==> src/rtl/spi_ctl_master.sv <==
// spi_ctl_master: mode-0, MSB-first, 32-bit full-duplex SPI shift engine
// driven by the register file's start level, select and data fields.
module spi_ctl_master #(
  parameter int CLK_DIV = 4
) (
  input  logic        clk_i,
  input  logic        reset_i,
  input  logic        start_i,
  input  logic [1:0]  sel_i,
  input  logic [31:0] dat_i,
  output logic [31:0] dat_o,
  output logic        done_o,
  output logic        busy_o,
  output logic        sclk_o,
  output logic        mosi_o,
  input  logic        miso_i,
  output logic [3:0]  cs_n_o
);

  localparam logic [7:0] PH_LOAD = 8'(CLK_DIV - 1);

  typedef enum logic [2:0] {
    S_IDLE,
    S_SETUP,
    S_SHIFT,
    S_HOLD,
    S_DONE
  } state_t;

  state_t      state;
  state_t      state_n;

  logic        start_d;
  logic        accept;
  logic        ph_zero;
  logic        last_bit;
  logic        active_n;
  logic [1:0]  sel_n;

  logic [7:0]  ph;
  logic [4:0]  bit_cnt;
  logic [31:0] tx_sh;
  logic [31:0] rx_sh;
  logic [31:0] dat_q;
  logic [1:0]  sel_q;
  logic        sclk_q;
  logic        busy_q;
  logic        done_q;
  logic [3:0]  cs_q;

  // A transfer starts only on a fresh rising start edge while idle.
  assign accept   = start_i & ~start_d
                  & (state == S_IDLE);
  assign ph_zero  = (ph == 8'd0);
  assign last_bit = ph_zero & sclk_q
                  & (bit_cnt == 5'd0);

  // Select used for the chip-select register: the live input on the
  // accepting edge, the latched copy for the rest of the transfer.
  assign sel_n    = accept ? sel_i : sel_q;
  assign active_n = (state_n == S_SETUP)
                  | (state_n == S_SHIFT)
                  | (state_n == S_HOLD);

  // State register.
  always_ff @(posedge clk_i) begin
    if (!reset_i) begin
      state <= S_IDLE;
    end else begin
      state <= state_n;
    end
  end

  // Next-state decode.
  always_comb begin
    state_n = state;
    unique case (state)
      S_IDLE: begin
        if (accept) begin
          state_n = S_SETUP;
        end
      end
      S_SETUP: begin
        if (ph_zero) begin
          state_n = S_SHIFT;
        end
      end
      S_SHIFT: begin
        if (last_bit) begin
          state_n = S_HOLD;
        end
      end
      S_HOLD: begin
        if (ph_zero) begin
          state_n = S_DONE;
        end
      end
      S_DONE: begin
        if (!start_i) begin
          state_n = S_IDLE;
        end
      end
      default: begin
        state_n = S_IDLE;
      end
    endcase
  end

  // Start edge detector; resets high so a held start is not a new edge.
  always_ff @(posedge clk_i) begin
    if (!reset_i) begin
      start_d <= 1'b1;
    end else begin
      start_d <= start_i;
    end
  end

  // Phase/bit counters, SCLK generation and the two shift registers.
  always_ff @(posedge clk_i) begin
    if (!reset_i) begin
      ph      <= 8'd0;
      bit_cnt <= 5'd0;
      tx_sh   <= 32'd0;
      rx_sh   <= 32'd0;
      sel_q   <= 2'd0;
      sclk_q  <= 1'b0;
    end else begin
      unique case (state)
        S_IDLE: begin
          if (accept) begin
            tx_sh   <= dat_i;
            sel_q   <= sel_i;
            bit_cnt <= 5'd31;
            ph      <= PH_LOAD;
          end
        end
        S_SETUP, S_HOLD: begin
          ph <= ph_zero ? PH_LOAD : ph - 8'd1;
        end
        S_SHIFT: begin
          if (ph_zero) begin
            ph <= PH_LOAD;
            if (!sclk_q) begin
              sclk_q <= 1'b1;
              rx_sh  <= {rx_sh[30:0], miso_i};
            end else begin
              sclk_q  <= 1'b0;
              tx_sh   <= {tx_sh[30:0], 1'b0};
              bit_cnt <= bit_cnt - 5'd1;
            end
          end else begin
            ph <= ph - 8'd1;
          end
        end
        default: begin
          sclk_q <= 1'b0;
        end
      endcase
    end
  end

  // Registered status, chip selects and received word toward the
  // register file, all derived from the next state.
  always_ff @(posedge clk_i) begin
    if (!reset_i) begin
      cs_q   <= 4'hF;
      busy_q <= 1'b0;
      done_q <= 1'b0;
      dat_q  <= 32'd0;
    end else begin
      cs_q   <= active_n ? ~(4'b0001 << sel_n) : 4'hF;
      busy_q <= active_n;
      done_q <= (state_n == S_DONE);
      if ((state == S_HOLD) && ph_zero) begin
        dat_q <= rx_sh;
      end
    end
  end

  assign dat_o  = dat_q;
  assign done_o = done_q;
  assign busy_o = busy_q;
  assign sclk_o = sclk_q;
  assign mosi_o = tx_sh[31];
  assign cs_n_o = cs_q;

endmodule
==> config.mk <==
export PLATFORM = asap7
export DESIGN_NAME = spi_ctl_master
export DESIGN_NICKNAME = d
export VERILOG_FILES = /design/src/rtl/spi_ctl_master.sv
export SDC_FILE = /design/constraint.sdc
export NUM_CORES = 1
export LEC_CHECK = 0
export CAP_MARGIN = 10
export CORE_UTILIZATION = 40
export CORNER = TC
export DETAILED_ROUTE_END_ITERATION = 8
export DONT_BUFFER_PORTS = 1
export PLACE_DENSITY_LB_ADDON = 0.12
export RECOVER_POWER = 50
export SETUP_SLACK_MARGIN = 20.0
export SYNTH_ARGS = -nofsm -noshare
export SYNTH_HDL_FRONTEND = slang
export SYNTH_SLANG_ARGS = --single-unit
export TNS_END_PERCENT = 1
==> constraint.sdc <==
# times in ps, capacitances in fF
create_clock -name clk_i -period 345 [get_ports clk_i]
set_input_delay 69 -clock clk_i [delete_from_list [all_inputs] [get_ports clk_i]]
set_output_delay 69 -clock clk_i [all_outputs]
set_load 2 [all_outputs]
==> impl_metrics.tcl, run 1 <==
set metrics [dict create \
    rows 52 \
    slowest_stage "DFFHQNx1" \
    num_vias 5079 \
    clockBufferDepth 2 \
    slew_viol_final 0 \
    hpwl_um 882 \
    synth.distinct_cells 32 \
    yosysWarnings 1 \
    p_per_area_nw_per_um2 12000 \
    ff2ff_setup_slack_ps 24 \
    cts_root_buf "BUFx4" \
    syn2layout_area_growth_pct 5.50 \
    critPathTopFamily "simple AND/OR/NAND/NOR gates" \
    layout-drive-gt1-share_pct 30.8 \
    wl_um 1420 \
    drcViolationCount 0 \
    startpoint_type "register" \
    min_from "dat_i[23]" \
    ys_ff_latch 121 \
    r2r_cells 5 \
    worst_r2r_endpoint "dat_o[19]" \
    ant_nets 0 \
    wl_m2_um 592 \
    fin_ws_ps 24.5 \
    cp-end-kind "register" \
    yosysSeqAreaShare_pct 43.0 \
    insertion_delay_ps 83 \
    fp.dieArea_sq_um 266 \
    synthFlopType "DFFHQNx1" \
    stdcell_count 725 \
    worstPathArrival_ps 394 \
    hold_depth 2 \
    async_reset_ff_share_pct 0 \
    insertedDiodeCount 0 \
    min_period_ps 321 \
    syn_nets 662 \
    placedCellCount 689 \
    holdCritPathClass "in2reg" \
    min_to "tx_sh[23]" \
    syn-cell-area_sq_um 82.0 \
    io-pin-count 78 \
    die-height_um 16.3 \
    core_region_area_sq_um 200 \
    power_leakage_nw 83.5 \
    required_ps 419 \
    report.final.setup_viol 0 \
    cp_max_fo 48 \
    numPortBuffers 0 \
    wl_m4_um 130 \
    path_buf_inv 1 \
    grt_max_degree 114 \
    cap_violations 0 \
    m3_length_um 631 \
    utilization_pct 43.2 \
    period_share_pct 92.9 \
    status "finished clean" \
    final_nets 646 \
    critPathMaxStageDelay_ps 68 \
    first_pass_iters 4 \
    gp_congestion 0.535 \
    grt_pass1_vias 4762 \
    cts_tree "built" \
    hold_viol 0 \
    fin_tns_setup_ps 0 \
    htreeDepth 4 \
    place_ws_ps 39.9 \
    avgSynthCellArea_sq_um 0.131 \
    timing.rr.start "ph[6]" \
    max-slew-margin-rel_pct 55.2 \
    track_usage_pct 6.50 \
    synth_cells 624 \
    cts.sinks 121 \
    clock_skew_ps 5.44 \
    path_cells "AND5x2, AND5x1, BUFx3, NAND2x1, OA211x2" \
    worst_slew_pin_slew_ps 143 \
    cts-resized-gates 0 \
    start_util_pct 41.0 \
    gr-total-overflow 0 \
    fill_cells 959 \
    die_x_um 16.3 \
    avgRoutedWirePerCell_um 1.95 \
    ir_worst_vdd_mv 3.08 \
    grt_setup_unrepaired "no" \
    crit_start "ph[6]" \
    vias_per_cell 7.01 \
    cts_buffers 17 \
    clk_pin_slew_ps 17 \
    path_class "reg2reg" \
    grt_pass1_wl_um 2270 \
    fmax_mhz 3120 \
    first_iter_violations 193 \
    worst-path-stages 5 \
]
==> cell type report <==
cell class              count  area, sq um  share of cell area (%)
clock buffers              26         4.96                    5.73
repair buffers             17         1.53                    1.77
multi-input cells         334         36.0                    41.6
clock inverters             6        0.569                   0.658
well taps                 104         3.03                    3.51
inverters                 117         5.12                    5.92
flip-flops and latches    121         35.3                    40.8
==> power by group <==
group / leakage [nW] / switching (W) / internal (W)
combinational: 48.9 / 0.0000521 / 0.0000424
sequential: 26.6 / 0.0000153 / 0.000444
clock: 8.01 / 0.000180 / 0.000302
==> how the worst max path moves through the flow <==
stage / to / slack, ps
after floorplan: dat_o[22] / 72
final: dat_o[19] / 24
after global routing: dat_o[31] / 16
after CTS: rx_sh[0] / 39
after global placement: rx_sh[0] / 42
after detailed placement: rx_sh[0] / 40
==> stage by stage <==
stage / instance area (sq um) / total power (W) / hold WS, ps
after floorplan: 82.0 / 0.000570 / 69.9
final: 86.5 / 0.00104 / 10.3
after CTS: 86.8 / 0.00104 / 1.05
after global placement: 81.1 / 0.000565 / 71.4
after detailed placement: 81.1 / 0.000566 / 72.3
after global routing: 86.5 / 0.00106 / 5.88
==> flip-flops by register name, indices dropped and copies added, names as in the netlist <==
name / flops
dat_o: 32
rx_sh: 32
tx_sh: 32
ph: 8
bit_cnt: 5
cs_n_o: 4
state: 3
sel_q: 2
busy_o: 1
sclk_o: 1
start_d: 1
==> repair_timing <==
action	in CTS	in global routing
setup buffers	0	0
endpoints found under the hold margin	7	2
hold buffers	3	1
==> cell usage after synthesis (7+ instances only) <==
library cell / number / area, sq um
DFFHQNx1: 121 / 35.3
INVx1: 117 / 5.12
NAND2x1: 72 / 6.30
OA211x2: 69 / 8.05
OA21x2: 45 / 4.59
AOI21x1: 37 / 4.32
AO32x1: 34 / 3.97
BUFx2: 31 / 2.26
AND2x2: 12 / 1.05
AO21x1: 9 / 0.787
BUFx3: 8 / 0.700
AND3x1: 7 / 0.612
==> kinds of logic (layout without fill, tap and decap cells) <==
| logic type | Yosys count | count (layout) | synth area share (%) |
|---|---|---|---|
| compound gates | 203 | 203 | 28.6 |
| xor+xnor | 1 | 1 | 0.196 |
| flops | 121 | 121 | 43.0 |
| simple gates | 130 | 130 | 15.4 |
| buf+inv | 169 | 166 | 12.8 |
==> cells in the final DEF, fill, tap and decap left out, drive strengths merged <==
cell type / Yosys / final
AND2: 13 / 13
AND3: 8 / 8
AND4: 8 / 8
AND5: 5 / 5
AO21: 9 / 9
AO31: 5 / 5
AO32: 34 / 34
AOI21: 37 / 37
AOI22: 1 / 1
BUF: 52 / 43
DFFHQN: 121 / 121
INV: 117 / 123
NAND2: 72 / 72
NAND3: 6 / 6
NOR2: 5 / 5
OA21: 45 / 45
OA211: 69 / 69
OAI21: 1 / 1
OAI22: 2 / 2
OR2: 3 / 3
OR3: 6 / 6
OR4: 3 / 3
OR5: 1 / 1
XNOR2: 1 / 1
==> layer usage <==
| layer | GRT usage (%) | vias to the layer above | share of wire, % |
|---|---|---|---|
| M3 | 11.9 | 241 | 45 |
| M5 | 2.69 | 0 | 4.3 |
| M1 | - | 2090 | - |
| M6 | 0 | 0 | 0 |
| M2 | 14.5 | 2695 | 42 |
| M7 | 0 | - | 0 |
| M4 | 2.99 | 53 | 9.2 |
Power figures use the tool's default switching activity.
==> run 2: changes to the inputs <==
--- a/config.mk
+++ b/config.mk
@@ -12,7 +12,7 @@
 export DONT_BUFFER_PORTS = 1
 export PLACE_DENSITY_LB_ADDON = 0.12
 export RECOVER_POWER = 50
-export SETUP_SLACK_MARGIN = 20.0
+export SETUP_SLACK_MARGIN = 50.0
 export SYNTH_ARGS = -nofsm -noshare
 export SYNTH_HDL_FRONTEND = slang
 export SYNTH_SLANG_ARGS = --single-unit
==> run 2 against run 1 <==
Net effect:
- sequential power about the same
- final area up 0.39%
- power about the same
- routed wire length up 0.56%
- die area unchanged
- global-route usage about the same
- critical path depth unchanged
==> impl_metrics.tcl, run 2 (synthesized netlist as in run 1, its figures left out) <==
set metrics [dict create \
    status "finished clean" \
    core_region_area_sq_um 200 \
    wl_um 1420 \
    start_util_pct 41.0 \
    path_cells "AND5x1, AND5x1, BUFx12, NAND2x1, OA211x2" \
    cp_max_fo 62 \
    hold_depth 2 \
    p_per_area_nw_per_um2 11900 \
    grt_pass1_wl_um 2270 \
    fill_cells 961 \
    worst_slew_pin_slew_ps 113 \
    cts.sinks 121 \
    syn2layout_area_growth_pct 5.91 \
    critPathMaxStageDelay_ps 67 \
    gr-total-overflow 0 \
    die_x_um 16.3 \
    numPortBuffers 0 \
    worst-path-stages 5 \
    slew_viol_final 0 \
    max-slew-margin-rel_pct 64.6 \
    period_share_pct 90.1 \
    r2r_cells 5 \
    timing.rr.start "ph[3]" \
    startpoint_type "register" \
    hold_viol 0 \
    io-pin-count 78 \
    grt_max_degree 114 \
    cts_root_buf "BUFx4" \
    cp-end-kind "register" \
    power_leakage_nw 84.8 \
    fp.dieArea_sq_um 266 \
    final_common_cell "DFFHQNx1" \
    utilization_pct 43.4 \
    path_class "reg2reg" \
    fmax_mhz 3220 \
    avgRoutedWirePerCell_um 1.96 \
    first_pass_iters 4 \
    holdCritPathClass "in2reg" \
    htreeDepth 4 \
    path_buf_inv 1 \
    track_usage_pct 6.51 \
    insertion_delay_ps 83 \
    slowest_stage "DFFHQNx1" \
    layout_common_cells "121 x DFFHQNx1, 117 x INVx1, 72 x NAND2x1, 69 x OA211x2, 45 x OA21x2" \
    clockBufferDepth 2 \
    ff2ff_setup_slack_ps 34 \
    min_period_ps 311 \
    final_nets 649 \
    cp_common_cell "AND5x1" \
    drcViolationCount 0 \
    die-height_um 16.3 \
    vias_per_cell 7.01 \
    worstPathArrival_ps 385 \
    critPathTopFamily "simple AND/OR/NAND/NOR gates" \
    first_iter_violations 176 \
    ff_latch_area_sq_um 35.3 \
    clk_pin_slew_ps 17 \
    required_ps 419 \
    layout-drive-gt1-share_pct 31.1 \
    cts_buffers 17 \
    fin_tns_setup_ps 0 \
    grt_pass1_vias 4766 \
    num_vias 5105 \
    multi_input_comb_area_sq_um 35.8 \
    clock_skew_ps 5.42 \
    ant_nets 0 \
    ir_worst_vdd_mv 3.08 \
    gp_congestion 0.535 \
    grt_setup_unrepaired "yes" \
    cts_tree "built" \
    hpwl_um 882 \
    cap_violations 0 \
    report.final.setup_viol 0 \
    min_from "dat_i[23]" \
    crit_start "ph[3]" \
    insertedDiodeCount 0 \
    rows 52 \
]
## run 2: cell types whose count changed in the layout (fill, tap and decap cells not counted), sizes merged
cell | previous run | this run
BUF | 43 | 46
## run 2: area by class of cell
cell class                      count  area share, %
Clock inverter                      6          0.655
Inverter                          117           5.90
Multi-Input combinational cell    334           41.3
Sequential cell                   121           40.6
Tap cell                          104           3.49
Timing Repair Buffer               20           2.33
Clock buffer                       26           5.71
## run 2: routing by layer
layer,up-vias,track usage [%],wire [um]
M1,2096,-,-
M2,2721,14.5,594
M3,235,11.9,638
M4,53,2.99,130
M5,0,2.69,60
M6,0,0,0
M7,-,0,0
## run 2: repair_timing
item,CTS,global route
hold buffers,3,1
gates resized for setup,2,4
endpoints found under the setup margin,33,59
pin swaps,0,0
setup buffers,0,3
hold endpoints to repair,7,2
## run 2: power breakdown
part	total, W	internal (W)	switching (W)
Clock	0.000482	0.000302	0.000180
Combinational	0.0000957	0.0000431	0.0000525
Sequential	0.000459	0.000444	0.0000149
Total	0.00104	0.000789	0.000247
## run 2: worst paths after layout
kind                    end
setup / recovery  rx_sh[24]
hold / removal    tx_sh[23]
setup reg to reg  rx_sh[24]
hold reg to reg    tx_sh[0]
## run 2: stage by stage
step / cell area (sq um) / worst slack [ps] / hold WS, ps / std cells / power, W
final: 86.8 / 34.2 / 10.3 / 728 / 0.00104
after global routing: 86.8 / 28.6 / 5.88 / 728 / 0.00106
after CTS: 86.9 / 47.3 / 1.05 / 724 / 0.00104
after detailed placement: 81.1 / 39.9 / 72.3 / 689 / 0.000566
after global placement: 81.1 / 42.1 / 71.4 / 689 / 0.000565
after floorplan: 82.0 / 71.6 / 69.9 / 624 / 0.000570
==> run 3: changes to the inputs <==
--- a/config.mk
+++ b/config.mk
@@ -8,6 +8,7 @@
 export CAP_MARGIN = 10
 export CORE_UTILIZATION = 40
 export CORNER = TC
+export CTS_CLUSTER_DIAMETER = 25
 export DETAILED_ROUTE_END_ITERATION = 8
 export DONT_BUFFER_PORTS = 1
 export PLACE_DENSITY_LB_ADDON = 0.12
==> constraint.sdc (replaced) <==
# times in ps, capacitances in fF
create_clock -name clk_i -period 330 [get_ports clk_i]
set_input_delay 66 -clock clk_i [delete_from_list [all_inputs] [get_ports clk_i]]
set_output_delay 66 -clock clk_i [all_outputs]
set_load 2 [all_outputs]
==> run 3 against run 2 <==
Net effect:
- clock skew is 0.38 ps higher
- via count is 2.5% higher
- count of clock-buffer cells in the layout is 2 lower
- largest power group unchanged
- cell count is 0.82% higher
- utilization is 0.59 points higher
- critical path depth is 1 higher
- final area is 1.4% higher
- sequential share of layout area is 0.55 points lower
- sequential power is 4% higher
- power is 5.6% higher
==> impl_metrics.tcl, run 3 (synthesized netlist as in run 1, its figures left out) <==
set metrics [dict create \
    grt_pass1_vias 4735 \
    htreeDepth 4 \
    clockBufferDepth 2 \
    max-slew-margin-rel_pct 46.3 \
    vias_per_cell 7.13 \
    insertion_delay_ps 84 \
    layout_common_cells "121 x DFFHQNx1, 117 x INVx1, 72 x NAND2x1, 69 x OA211x2, 45 x OA21x2" \
    fp.dieArea_sq_um 266 \
    required_ps 406 \
    grt_setup_unrepaired "yes" \
    cts_buffers 17 \
    critPathMaxStageDelay_ps 63 \
    status "finished clean" \
    insertedDiodeCount 0 \
    p_per_area_nw_per_um2 12400 \
    path_buf_inv 2 \
    hold_viol 0 \
    grt_pass1_wl_um 2300 \
    start_util_pct 41.0 \
    worstPathArrival_ps 378 \
    numPortBuffers 0 \
    path_cells "BUFx2, AND2x4, BUFx3, AND3x1, AOI21x1, OA21x2" \
    startpoint_type "register" \
    clock_skew_ps 5.80 \
    num_vias 5232 \
    avgRoutedWirePerCell_um 1.97 \
    final_nets 656 \
    place_ws_ps 43.7 \
    cp-end-kind "register" \
    cts_root_buf "BUFx4" \
    power_leakage_nw 86.5 \
    ant_nets 0 \
    gr-total-overflow 0 \
    holdCritPathClass "in2reg" \
    report.final.setup_viol 0 \
    layout-drive-gt1-share_pct 32.1 \
    worst_slew_pin_slew_ps 172 \
    fmax_mhz 3310 \
    slew_viol_final 0 \
    period_share_pct 91.4 \
    ir_worst_vdd_mv 3.06 \
    grt_max_degree 78 \
    hpwl_um 877 \
    placed_area_sq_um 81.6 \
    min_period_ps 302 \
    cp_max_fo 39 \
    core_region_area_sq_um 200 \
    fin_ws_ps 28.3 \
    critPathTopFamily "buffers and inverters" \
    path_class "reg2reg" \
    first_pass_iters 4 \
    syn2layout_area_growth_pct 7.35 \
    first_iter_violations 176 \
    drcViolationCount 0 \
    cap_violations 0 \
    final_common_cell "DFFHQNx1" \
    cts.sinks 121 \
    cts_tree "built" \
    io-pin-count 78 \
    slowest_stage "BUFx3" \
    clk_pin_slew_ps 15 \
    final_area_sq_um 88.0 \
    track_usage_pct 6.75 \
    rows 52 \
    gp_congestion 0.539 \
    die-height_um 16.3 \
    fin_tns_setup_ps 0 \
    die_x_um 16.3 \
    wl_um 1450 \
]
## run 3: cell types whose count changed in the layout (fill, tap and decap cells not counted), moves of 2 or more
cell,delta
BUFx2,+3
INVx3,+2
BUFx6f,-3
BUFx24,+2
BUFx3,+6
AND5x2,+2
AND5x1,-2
## run 3: worst register-to-register path, delay by kind of cell, from the launching register on
kind / cells / stage delay (ps)
simple gates: 2 / 101
flops: 1 / 54
compound gates: 2 / 36
buf+inv: 2 / 104
## run 3: metal layers
layer / wire [um] / share of wire, % / GRT usage [%] / vias to the layer above
M4: 153 / 11 / 3.93 / 47
M1: - / - / - / 2109
M3: 647 / 45 / 12.3 / 275
M2: 609 / 42 / 15.2 / 2801
M7: 0 / 0 / 0 / -
M5: 36 / 2.5 / 1.82 / 0
M6: 0 / 0 / 0 / 0
## run 3: final timing paths
kind | from | endpoint | slack (ps) | cells after the start
worst max-delay path | state[2] | bit_cnt[4] | 28 | 6
worst min-delay path | dat_i[8] | tx_sh[8] | 7 | 2
worst max register to register | state[2] | bit_cnt[4] | 28 | 6
worst min register to register | tx_sh[0] | tx_sh[0] | 72 | 2
## run 3: layout make-up
class                           instances  area [sq um]
Clock inverter                          7         0.612
Clock buffer                           24          4.91
Inverter                              117          5.12
Tap cell                              104          3.03
Timing Repair Buffer                   27          2.70
Multi-Input combinational cell        334          36.3
Fill cell                            1021           112
Sequential cell                       121          35.3
## run 3: metrics by stage
stage | util [%] | power, W | instances | hold WS [ps]
2_1_floorplan | - | 0.000596 | 624 | 69.4
3_3_place_gp | 40.7 | 0.000592 | 691 | 70.9
3_5_place_dp | 40.7 | 0.000593 | 691 | 71.4
4_1_cts | 43.9 | 0.00110 | 730 | 4.56
5_1_grt | 44.0 | 0.00112 | 734 | 0.187
6_report | 44.0 | 0.00109 | 734 | 7.17
## run 3: power breakdown
part           switching [W]  internal (W)  leakage, nW  total (W)
clock               0.000190      0.000319         8.07   0.000508
sequential         0.0000144      0.000464         26.6   0.000478
combinational      0.0000595     0.0000482         51.8   0.000108
total               0.000264      0.000831         86.5    0.00109
## run 3: timing repair
item                                   4_1_cts  5_1_grt
endpoints found under the hold margin       22        9
setup buffers                                3        1
pin swaps                                    1        1
resized for setup                            3        1
setup endpoints to repair                   36       92
hold buffers                                 5        3
